`config.mk`:
```
export PLATFORM = asap7
export DESIGN_NAME = fht_addr_gen
export DESIGN_NICKNAME = d
export VERILOG_FILES = /design/src/rtl/fht_pkg.sv /design/src/rtl/fht_addr_delay.sv /design/src/rtl/fht_addr_gen.sv
export SDC_FILE = /design/constraint.sdc
export NUM_CORES = 1
export LEC_CHECK = 0
export ABC_AREA = 1
export ABC_CLOCK_PERIOD_IN_PS = 620
export BUFFER_PORTS_ARGS = -buffer_cell BUFx2_ASAP7_75t_R
export CORE_MARGIN = 2
export CORE_UTILIZATION = 50
export CORNER = TC
export DETAILED_ROUTE_END_ITERATION = 8
export GPL_TIMING_DRIVEN = 0
export PLACE_DENSITY = 0.72
export REMOVE_ABC_BUFFERS = 1
export SETUP_SLACK_MARGIN = 10.0
export SYNTH_ARGS = -nofsm -noshare
export SYNTH_HDL_FRONTEND = slang
export SYNTH_SLANG_ARGS = --single-unit
```
`constraint.sdc`:
```
# times in ps, capacitances in fF
create_clock -name iCLK -period 620 [get_ports iCLK]
set_clock_uncertainty 10 [all_clocks]
set_input_delay 31 -clock iCLK [delete_from_list [all_inputs] [get_ports iCLK]]
set_output_delay 31 -clock iCLK [all_outputs]
set_load 0.5 [all_outputs]
```
`src/rtl/fht_pkg.sv`:
```
// Shared types and helpers for the FHT address generator: FSM state encoding,
// stage/bank size derivation and a width-generic bit reversal.
package fht_pkg;

  typedef enum logic [1:0] {
    IDLE  = 2'd0,
    READ  = 2'd1,
    DRAIN = 2'd2,
    DONE  = 2'd3
  } fsm_t;

  function automatic int stage_count(input int a_bit);
    return a_bit + 2;
  endfunction

  function automatic int bank_words(input int a_bit);
    return 1 << a_bit;
  endfunction

  localparam int DEF_A_BIT = 8;
  localparam int N_STAGE   = stage_count(DEF_A_BIT);
  localparam int BANK_SIZE = bank_words(DEF_A_BIT);

  // Reverses the low 'width' bits of value; the LSB ends up at bit width-1.
  function automatic logic [31:0] bitrev(input logic [31:0] value, input int width);
    logic [31:0] res;
    logic [31:0] v;
    res = '0;
    v   = value;
    for (int i = 0; i < 32; i++) begin
      if (i < width) begin
        res = {res[30:0], v[0]};
        v   = v >> 1;
      end
    end
    return res;
  endfunction

endpackage

```
`src/rtl/fht_addr_delay.sv`:
```
// Hold-able PIPE_LAT-deep delay line carrying the four bank read addresses
// and their valid tag from the read side to the write side.
module fht_addr_delay
  import fht_pkg::*;
#(
  parameter int A_BIT    = 8,
  parameter int PIPE_LAT = 4
) (
  input  logic                  clk,
  input  logic                  rst_n,
  input  logic                  hold,
  input  logic                  in_valid,
  input  logic [3:0][A_BIT-1:0] in_addr,
  output logic                  out_valid,
  output logic [3:0][A_BIT-1:0] out_addr
);

  logic [PIPE_LAT-1:0]   valid_sr;
  logic [3:0][A_BIT-1:0] addr_sr [PIPE_LAT];

  always_ff @(posedge clk or negedge rst_n) begin
    if (!rst_n) begin
      valid_sr <= '0;
      for (int i = 0; i < PIPE_LAT; i++) begin
        addr_sr[i] <= '0;
      end
    end else if (!hold) begin
      valid_sr[0] <= in_valid;
      addr_sr[0]  <= in_addr;
      for (int i = 1; i < PIPE_LAT; i++) begin
        valid_sr[i] <= valid_sr[i-1];
        addr_sr[i]  <= addr_sr[i-1];
      end
    end
  end

  assign out_valid = valid_sr[PIPE_LAT-1];
  assign out_addr  = addr_sr[PIPE_LAT-1];

endmodule

```
`src/rtl/fht_addr_gen.sv`:
```
// FHT stage sequencer: per-bank read/write addresses, twiddle address and
// ping-pong write enables. Optional FHT_PERF_CNT_EN adds the oCYCLES counter.
module fht_addr_gen
  import fht_pkg::*;
#(
  parameter int A_BIT    = 8,
  parameter int PIPE_LAT = 4,
  parameter int STG_BIT  = $clog2(A_BIT + 2)
) (
  input  logic               iCLK,
  input  logic               iRESET,
  input  logic               iSTART,
  input  logic               iHOLD,
  output logic [STG_BIT-1:0] oSTAGE,
  output logic               oST_ZERO,
  output logic               oST_LAST,
  output logic [A_BIT-1:0]   oADDR_RD_0,
  output logic [A_BIT-1:0]   oADDR_RD_1,
  output logic [A_BIT-1:0]   oADDR_RD_2,
  output logic [A_BIT-1:0]   oADDR_RD_3,
  output logic [A_BIT-1:0]   oADDR_WR_0,
  output logic [A_BIT-1:0]   oADDR_WR_1,
  output logic [A_BIT-1:0]   oADDR_WR_2,
  output logic [A_BIT-1:0]   oADDR_WR_3,
  output logic [A_BIT-1:0]   oADDR_COEF,
  output logic               oWE_A,
  output logic               oWE_B,
  output logic               oSOURCE_DATA,
  output logic               oRDY,
  output logic               oDONE
`ifdef FHT_PERF_CNT_EN
  ,
  output logic [31:0]        oCYCLES
`endif
);

  localparam int NUM_STAGES = stage_count(A_BIT);
  localparam int BANK_DEPTH = bank_words(A_BIT);
  localparam logic [A_BIT-1:0]   T_LAST = A_BIT'(BANK_DEPTH - 1);
  localparam logic [STG_BIT-1:0] S_LAST = STG_BIT'(NUM_STAGES - 1);
  localparam logic [3:0]         D_LAST = 4'(PIPE_LAT - 1);
  localparam logic [3:0]         D_PEN  = (PIPE_LAT > 1) ? 4'(PIPE_LAT - 2) : 4'd0;

  fsm_t                  state, state_nxt;
  logic [A_BIT-1:0]      t, t_nxt;
  logic [STG_BIT-1:0]    s, s_nxt;
  logic [3:0]            d, d_nxt;
  logic                  busy, held;

  logic [A_BIT:0]        span, span_m1;
  logic [A_BIT-1:0]      mask, r, base, mirror, coef_nxt;
  logic [STG_BIT:0]      shamt;
  logic [3:0][A_BIT-1:0] rd_nxt, rd, wr;
  logic [A_BIT-1:0]      coef;
  logic                  rd_valid, wr_valid;

  assign busy = (state != IDLE);
  assign held = iHOLD && ((state == READ) || (state == DRAIN));

  // The DONE cycle doubles as the last drain slot of the final stage, so the
  // last write lands while oDONE is high and busy time stays stages*(depth+lat).
  always_comb begin
    state_nxt = state;
    t_nxt     = t;
    s_nxt     = s;
    d_nxt     = d;
    case (state)
      IDLE: begin
        if (iSTART) begin
          state_nxt = READ;
          t_nxt     = '0;
          s_nxt     = '0;
          d_nxt     = '0;
        end
      end
      READ: begin
        if (!held) begin
          if (t == T_LAST) begin
            t_nxt     = '0;
            d_nxt     = '0;
            state_nxt = ((s == S_LAST) && (PIPE_LAT == 1)) ? DONE : DRAIN;
          end else begin
            t_nxt = t + A_BIT'(1);
          end
        end
      end
      DRAIN: begin
        if (!held) begin
          if ((s == S_LAST) && (d == D_PEN)) begin
            state_nxt = DONE;
          end else if (d == D_LAST) begin
            state_nxt = READ;
            s_nxt     = s + STG_BIT'(1);
            t_nxt     = '0;
          end else begin
            d_nxt = d + 4'd1;
          end
        end
      end
      DONE: begin
        state_nxt = IDLE;
        s_nxt     = '0;
      end
      default: state_nxt = IDLE;
    endcase
  end

  always_ff @(posedge iCLK or negedge iRESET) begin
    if (!iRESET) begin
      state <= IDLE;
      t     <= '0;
      s     <= '0;
      d     <= '0;
    end else begin
      state <= state_nxt;
      t     <= t_nxt;
      s     <= s_nxt;
      d     <= d_nxt;
    end
  end

  // Addresses are computed from the next (s,t) so the registered value is
  // valid during the READ cycle that owns it.
  always_comb begin
    span     = '0;
    span_m1  = '0;
    mask     = '0;
    r        = '0;
    base     = '0;
    mirror   = '0;
    coef_nxt = '0;
    shamt    = '0;
    rd_nxt   = '0;
    if (s_nxt == '0) begin
      for (int k = 0; k < 4; k++) begin
        rd_nxt[k] = A_BIT'(bitrev(32'(t_nxt), A_BIT));
      end
    end else begin
      span      = (A_BIT+1)'(1) << (s_nxt - STG_BIT'(1));
      span_m1   = span - (A_BIT+1)'(1);
      mask      = span_m1[A_BIT-1:0];
      r         = t_nxt & mask;
      base      = t_nxt & ~mask;
      mirror    = (span[A_BIT-1:0] - r) & mask;
      rd_nxt[0] = t_nxt;
      rd_nxt[1] = t_nxt;
      rd_nxt[2] = base | mirror;
      rd_nxt[3] = base | mirror;
      if (s_nxt > STG_BIT'(1)) begin
        shamt    = (STG_BIT+1)'(A_BIT + 1) - {1'b0, s_nxt};
        coef_nxt = r << shamt;
      end
    end
  end

  always_ff @(posedge iCLK or negedge iRESET) begin
    if (!iRESET) begin
      rd       <= '0;
      coef     <= '0;
      rd_valid <= 1'b0;
    end else if (!held) begin
      rd_valid <= (state_nxt == READ);
      if (state_nxt == READ) begin
        rd   <= rd_nxt;
        coef <= coef_nxt;
      end
    end
  end

  fht_addr_delay #(
    .A_BIT    (A_BIT),
    .PIPE_LAT (PIPE_LAT)
  ) u_delay (
    .clk       (iCLK),
    .rst_n     (iRESET),
    .hold      (held),
    .in_valid  (rd_valid),
    .in_addr   (rd),
    .out_valid (wr_valid),
    .out_addr  (wr)
  );

  assign oSTAGE       = s;
  assign oST_ZERO     = busy && (s == '0);
  assign oST_LAST     = busy && (s == S_LAST);
  assign oADDR_RD_0   = rd[0];
  assign oADDR_RD_1   = rd[1];
  assign oADDR_RD_2   = rd[2];
  assign oADDR_RD_3   = rd[3];
  assign oADDR_WR_0   = wr[0];
  assign oADDR_WR_1   = wr[1];
  assign oADDR_WR_2   = wr[2];
  assign oADDR_WR_3   = wr[3];
  assign oADDR_COEF   = coef;
  assign oWE_A        = wr_valid && !held && s[0];
  assign oWE_B        = wr_valid && !held && !s[0];
  assign oSOURCE_DATA = ~s[0];
  assign oRDY         = (state == IDLE);
  assign oDONE        = (state == DONE);

`ifdef FHT_PERF_CNT_EN
  always_ff @(posedge iCLK or negedge iRESET) begin
    if (!iRESET) begin
      oCYCLES <= '0;
    end else if ((state == IDLE) && iSTART) begin
      oCYCLES <= '0;
    end else if (busy && (oCYCLES != '1)) begin
      oCYCLES <= oCYCLES + 32'd1;
    end
  end
`endif

endmodule

```
==> results of run 1 <==
cells by family (layout without fill, tap and decap cells):
kind of cell	after synthesis	count (layout)	synth area share
AOI/OAI and AO/OA	170	170	0.199
xor gates and xnor gates	5	5	0.00898
buffers and inverters	191	226	0.122
DFF	106	106	0.450
other	1	106	0.000490
and+or+nand+nor	215	215	0.219
registers in the layout, indices dropped and copies added (netlist names):
signal / count
oADDR_COEF: 8
state: 2
u_delay.addr_sr: 45
u_delay.valid_sr: 4
t: 8
oSTAGE: 4
oADDR_RD_2: 7
rd_valid: 1
oADDR_RD_0: 8
d: 4
u_delay.out_addr: 15
Yosys cell counts, types with 5 or more instances:
| library cell | n | share of area |
|---|---|---|
| AND2x2 | 16 | 0.016 |
| AND3x1 | 18 | 0.018 |
| AO21x1 | 82 | 0.080 |
| AO22x1 | 6 | 0.0088 |
| AOI21x1 | 24 | 0.031 |
| AOI22x1 | 7 | 0.011 |
| BUFx2 | 74 | 0.060 |
| DFFASRHQNx1 | 106 | 0.45 |
| INVx1 | 108 | 0.053 |
| NAND2x1 | 46 | 0.045 |
| NAND2x2 | 5 | 0.0082 |
| NOR2x1 | 106 | 0.10 |
| OA21x2 | 9 | 0.010 |
| OA22x2 | 5 | 0.0082 |
| OAI21x1 | 32 | 0.042 |
| OR3x1 | 10 | 0.0098 |
routing by layer:
layer  wire length (um)  GRT usage
M4                  146     0.0189
M3                  818      0.135
M2                  638      0.152
M7                    0          0
M6                    0          0
M5                   50     0.0193
per-stage QoR:
step,TNS (ps),utilization
after detailed placement,0,0.576
after global placement,-12837,0.564
after CTS,0,0.591
after global routing,0,0.591
after floorplan,-5193,-
final,0,0.591
final cells by class:
| cell class | instances | share of cell area |
|---|---|---|
| Tap cell | 96 | 0.0275 |
| Clock inverter | 5 | 0.00917 |
| Tie cell | 106 | 0.0455 |
| Sequential cell | 106 | 0.395 |
| Inverter | 113 | 0.0498 |
| Clock buffer | 11 | 0.0130 |
| Timing Repair Buffer | 97 | 0.0852 |
| Multi-Input combinational cell | 390 | 0.375 |
path summary, 6_finish.rpt:
check	start	endpoint	slack, ps	cells past startpoint
min in group asynchronous	iRESET	u_delay.out_addr[14]	16	5
max	state[0]	oADDR_RD_2[1]	36	12
min reg2reg	oADDR_RD_0[6]	oADDR_RD_0[6]	47	1
min	iHOLD	u_delay.valid_sr[0]	3	5
max reg2reg	state[0]	oADDR_RD_2[1]	36	12
max in group asynchronous	iRESET	u_delay.addr_sr[43]	546	5
power groups by stage:
stage	registers (mW)	clock network (mW)	logic [mW]
global route	0.326	0.125	0.429
CTS	0.322	0.118	0.409
floorplan	0.324	0	0.295
detailed placement	0.328	0	0.406
finish	0.322	0.116	0.404
global placement	0.327	0	0.393
worst reg2reg max path, delay by kind of cell (launching register included):
kind	cells	stage delay (ps)
and+or+nand+nor	6	263
DFF	1	94
AOI/OAI and AO/OA	5	139
buffers and inverters	1	61
what timing repair did:
action	4_1_cts	5_1_grt
endpoints found under the setup margin	0	13
resized for setup	0	1
endpoints found under the hold margin	83	0
hold buffers	6	0
==> impl_metrics.yaml, run 1 <==
sta:
  hold_ws_ps: 3.37
  period_needed_ps: 584
  setup_viol: 0
  max_freq_ghz: 1.71
  drv_slew: 0
  period_share: 0.942
  rsz0062_at_grt: "no"
  hold_viol: 0
  slew_headroom: 0.326
  setup_slack_ps: 35.8
  tightest_slew_ps: 216
route:
  vias_per_cell: 6.44
  ant_nets: 0
  drt_wl_total_mm: 1.65
  detail_route.iter0.violations: 183
  drc: 0
  dr.pass1.iters: 4
  vias: 5948
  wl_per_cell_um: 1.79
yosys:
  ys_async_sr_fraction: 1.00
  yosys_warnings: 1
  synth_flop_cell: "DFFASRHQNx1"
  ys_seq_area_frac: 0.450
  syn-cell-area_um2: 89.3
  netlist_instances: 688
  ys_types: 34
  syn_avg_cell_area_um2: 0.130
  ys_ff_latch: 106
worst_setup_path:
  crit_type: "reg2reg"
  crit_family: "simple AND/OR/NAND/NOR gates"
  cp.buffers_inverters: 1
  cp.arrival_ps: 625
  crit_fanout: 21
  cp_slowest_stage_delay_ps: 94
  critPathMostFrequentCell: "NOR2x2"
  cp-start-kind: "flop"
  cpMaxStageDelayCell: "DFFASRHQNx1"
  cp_cell_sequence: "AND2x4, NOR2x2, NOR3x1, OAI21x1, AOI21x1, NAND2x2, NOR2x2, INVx1, AND2x2, AO21x1, OA21x2, OA22x2"
  end_kind: "flop"
  required_ps: 660
clock_tree:
  postCtsSetupBuffers: 0
  cts_tree: "built"
  cts_buffers: 9
  clk_pin_slew_ps: 32
  clk_latency_ps: 68
  cts.sinks: 106
  clk_path_buf_depth: 2
  clockRootBuffer: "BUFx4"
  ctsHtreeMaxLevel: 3
placement:
  dp.cells: 902
  io_buffer_count: 86
  dpl_cell_area_um2: 99.1
  gp_congestion: 0.582
  post-place-ws_ps: 16.8
  dp_hpwl_mm: 1.26
power_and_ir_drop:
  sequentialPowerShare: 0.382
  ir_drop_mv: 2.08
  switchingPower_uw: 332
  p_per_area_nw_per_um2: 8270
  power.leakage_nw: 71.1
  swShare: 0.394
  intPower_uw: 510
  power_frac_comb: 0.480
  power_uw: 842
  clkPwrFrac: 0.138
layout:
  finalNetCount: 827
  fill_cells: 857
  stdcell_count: 924
  final_cell_mix: "106 x INVx1, 106 x NOR2x1, 106 x DFFASRHQNx1, 106 x TIEHIx1, 91 x BUFx2"
  num_antenna_cells: 0
  design_area_um2: 102
  multi_input_comb_area_um2: 38.2
  drive_gt1_frac: 0.202
  seqCellArea_um2: 40.2
  synthToLayoutAreaGrowth_pct: 14.0
die:
  initial_core_util: 0.519
  fp.dieH_um: 17.4
  ios: 87
  die_area_um2: 302
  core-area_um2: 172
  die_width_um: 17.4
  num_rows: 48
status:
  run_status: "completed"
grt:
  grt_max_degree: 47
  grt_pass1_vias: 5453
  grt_pass1_wl_mm: 2.69
  overflow: 0
  grtUsageTotal: 0.0668
run:
  drv_cap: 0
worst_hold_path:
  min_path_type: "in2reg"
No activity file was read; power rests on OpenSTA's default activity.
==> run 2, diff against run 1 <==
--- a/config.mk
+++ b/config.mk
@@ -13,9 +13,12 @@
 export CORNER = TC
 export DETAILED_ROUTE_END_ITERATION = 8
 export GPL_TIMING_DRIVEN = 0
-export PLACE_DENSITY = 0.72
+export PLACE_DENSITY = 0.7
 export REMOVE_ABC_BUFFERS = 1
 export SETUP_SLACK_MARGIN = 10.0
+export SLEW_MARGIN = 20
 export SYNTH_ARGS = -nofsm -noshare
 export SYNTH_HDL_FRONTEND = slang
+export SYNTH_HIERARCHICAL = 1
+export SYNTH_MINIMUM_KEEP_SIZE = 0
 export SYNTH_SLANG_ARGS = --single-unit
==> impl_metrics.yaml, run 2 <==
grt:
  grt_pass1_wl_mm: 4.11
  grt_max_degree: 100
  overflow: 0
  grtUsageTotal: 0.0641
  grt_pass1_vias: 8527
power_and_ir_drop:
  clkPwrFrac: 0.154
  ir_drop_mv: 3.05
  sequentialPowerShare: 0.323
  swShare: 0.416
  switchingPower_uw: 769
  p_per_area_nw_per_um2: 10300
  power_frac_comb: 0.523
  power.leakage_nw: 125
  power_mw: 1.85
  intPower_mw: 1.08
worst_setup_path:
  crit_type: "reg2reg"
  crit_family: "simple AND/OR/NAND/NOR gates"
  crit_fanout: 13
  cp.arrival_ps: 634
  cp_cell_sequence: "BUFx3, OAI21x1, NOR2x2, BUFx12f, INVx1, AND3x1, NAND2x1, INVx1, NAND2x1, NOR2x1, NOR2x1, OA21x2, NAND2x2, INVx3, OA21x2, OAI21x1, OA21x2"
  critPathMostFrequentCell: "OA21x2"
  required_ps: 676
  cp-start-kind: "flop"
  cp.buffers_inverters: 5
  cpMaxStageDelayCell: "DFFASRHQNx1"
  end_kind: "flop"
  cp_slowest_stage_delay_ps: 56
layout:
  drive_gt1_frac: 0.304
  largest-register: "u_delay/addr_sr"
  largest_register_ffs: 96
  synthToLayoutAreaGrowth_pct: 11.7
  fill_cells: 1686
  num_antenna_cells: 0
  final_cell_mix: "226 x NAND2x1, 214 x INVx1, 174 x DFFASRHQNx1, 174 x TIEHIx1, 123 x NAND2x2"
  finalNetCount: 1373
  mostFrequentLayoutCell: "NAND2x1"
route:
  drc: 0
  detail_route.iter0.violations: 215
  vias_per_cell: 5.87
  wl_per_cell_um: 1.59
  vias: 8874
  dr.pass1.iters: 3
  ant_nets: 0
  drt_wl_total_mm: 2.41
sta:
  tightest_slew_ps: 221
  rsz0062_at_grt: "no"
  setup_viol: 0
  max_freq_ghz: 1.73
  period_needed_ps: 578
  tns_ps: 0
  drv_slew: 0
  hold_viol: 0
  slew_headroom: 0.308
  period_share: 0.932
  hold_ws_ps: 7.09
status:
  run_status: "completed"
clock_tree:
  cts_tree: "built"
  ctsHtreeMaxLevel: 4
  clk_pin_slew_ps: 17
  cts.sinks: 174
  cts_buffers: 17
  clk_path_buf_depth: 2
  clockRootBuffer: "BUFx4"
  clk_latency_ps: 87
yosys:
  ys_types: 38
  ys_seq_area_frac: 0.410
  ys_ff_latch: 174
  synth_comb_area_leader: "simple AND/OR/NAND/NOR gates"
  synth_most_common_cell: "NAND2x1"
  netlist_instances: 1153
  synthTopCellsByCount: "226 x NAND2x1, 215 x INVx1, 174 x DFFASRHQNx1, 122 x NAND2x2, 69 x NOR2x2"
  synth_fa_ha_area_frac: 0
  synth_area_leaders: "DFFASRHQNx1 41%, NAND2x1 12%, NAND2x2 11%"
  synth_compound_area_frac: 0.0826
  synth_area_leader_cell: "DFFASRHQNx1"
  synth_flop_cell: "DFFASRHQNx1"
  yosys_warnings: 33
  syn_avg_cell_area_um2: 0.140
  syn-cell-area_um2: 161
  yosysTopAreaCellShare: 0.410
  ys_async_sr_fraction: 1.00
  synth-simple-area-share: 0.379
  synth_xor_area_frac: 0.00199
die:
  num_rows: 65
  die_width_um: 21.9
  fp.dieH_um: 21.9
  die_area_um2: 481
  core-area_um2: 314
  initial_core_util: 0.513
  ios: 87
placement:
  io_buffer_count: 86
  gp_congestion: 0.550
  dp_hpwl_mm: 1.78
run:
  drv_cap: 0
worst_hold_path:
  min_path_type: "in2async"
## run 2: changes by cell type after synthesis, sizes merged, moves of 7 or more
cell and delta:
NAND2 +297, AO21 -52, AND2 +35, INV +107, DFFASRHQN +68, BUF +12, OA21 +7
## run 2: path summary, 6_finish.rpt
check	end	startpoint	slack, ps	cells past startpoint
worst max-delay path	oADDR_RD_2[2]	state[1]	42	17
worst min-delay path	u_delay/addr_sr[33]	iRESET	7	5
min in group iCLK	state[0]	iSTART	11	4
worst min register to register	oADDR_COEF[3]	oADDR_COEF[3]	46	1
max in group asynchronous	u_delay/addr_sr[82]	iRESET	422	7
worst max register to register	oADDR_RD_2[2]	state[1]	42	17
## run 2: cell families after synthesis
group                  count (synthesis)
AO/OA/AOI/OAI                        120
flip-flops                           174
other                                  2
AND/OR/NAND/NOR                      545
buffers and inverters                310
XOR/XNOR                               2
## run 2: metal layers
metal	up-vias	part of all wire	track usage	wire [um]
M7	-	0	0	0
M1	3588	-	-	-
M6	0	0	0	0
M2	4952	0.41	0.145	983
M4	63	0.050	0.0172	121
M3	271	0.52	0.133	1250
M5	0	0.024	0.0168	59
## run 2: power by group through the flow
stage                     Combinational, mW  Clock (mW)  Sequential (mW)
after detailed placement              0.971           0            0.608
after global routing                   1.03       0.300            0.606
after global placement                 1.01           0            0.607
after floorplan                       0.854           0            0.600
after CTS                             0.977       0.290            0.600
final                                 0.967       0.286            0.597
## run 2: stage by stage
stage	worst slack, ps	std cells	instance area [um^2]	utilization
final	41.9	1512	180	0.573
after global routing	19.2	1512	180	0.573
after CTS	25.5	1507	179	0.572
after detailed placement	-110	1468	173	0.553
after global placement	-749	1451	168	0.535
after floorplan	-564	1235	158	-
## run 2: layout make-up
cell class                 count  area [um^2]  area share
tap                          130         3.79      0.0211
multi-input combinational    668         74.7       0.416
sequential                   174         66.0       0.367
timing repair buffer         114         12.5      0.0695
tie                          174         7.61      0.0423
inverter                     220         9.84      0.0548
clock inverter                10        0.889     0.00495
clock buffer                  22         4.39      0.0244
## run 2: repair_timing
action                                 4_1_cts  5_1_grt
setup buffers                                0        5
endpoints found under the hold margin      133        0
gates cloned                                 1        0
setup endpoints to repair                   24        5
hold buffers                                 6        0
pin swaps                                    1        0
resized for setup                            4        0
## run 2: worst min-delay path: cells and delay by family
kind,cells,cell delay (ps)
buf+inv,5,107
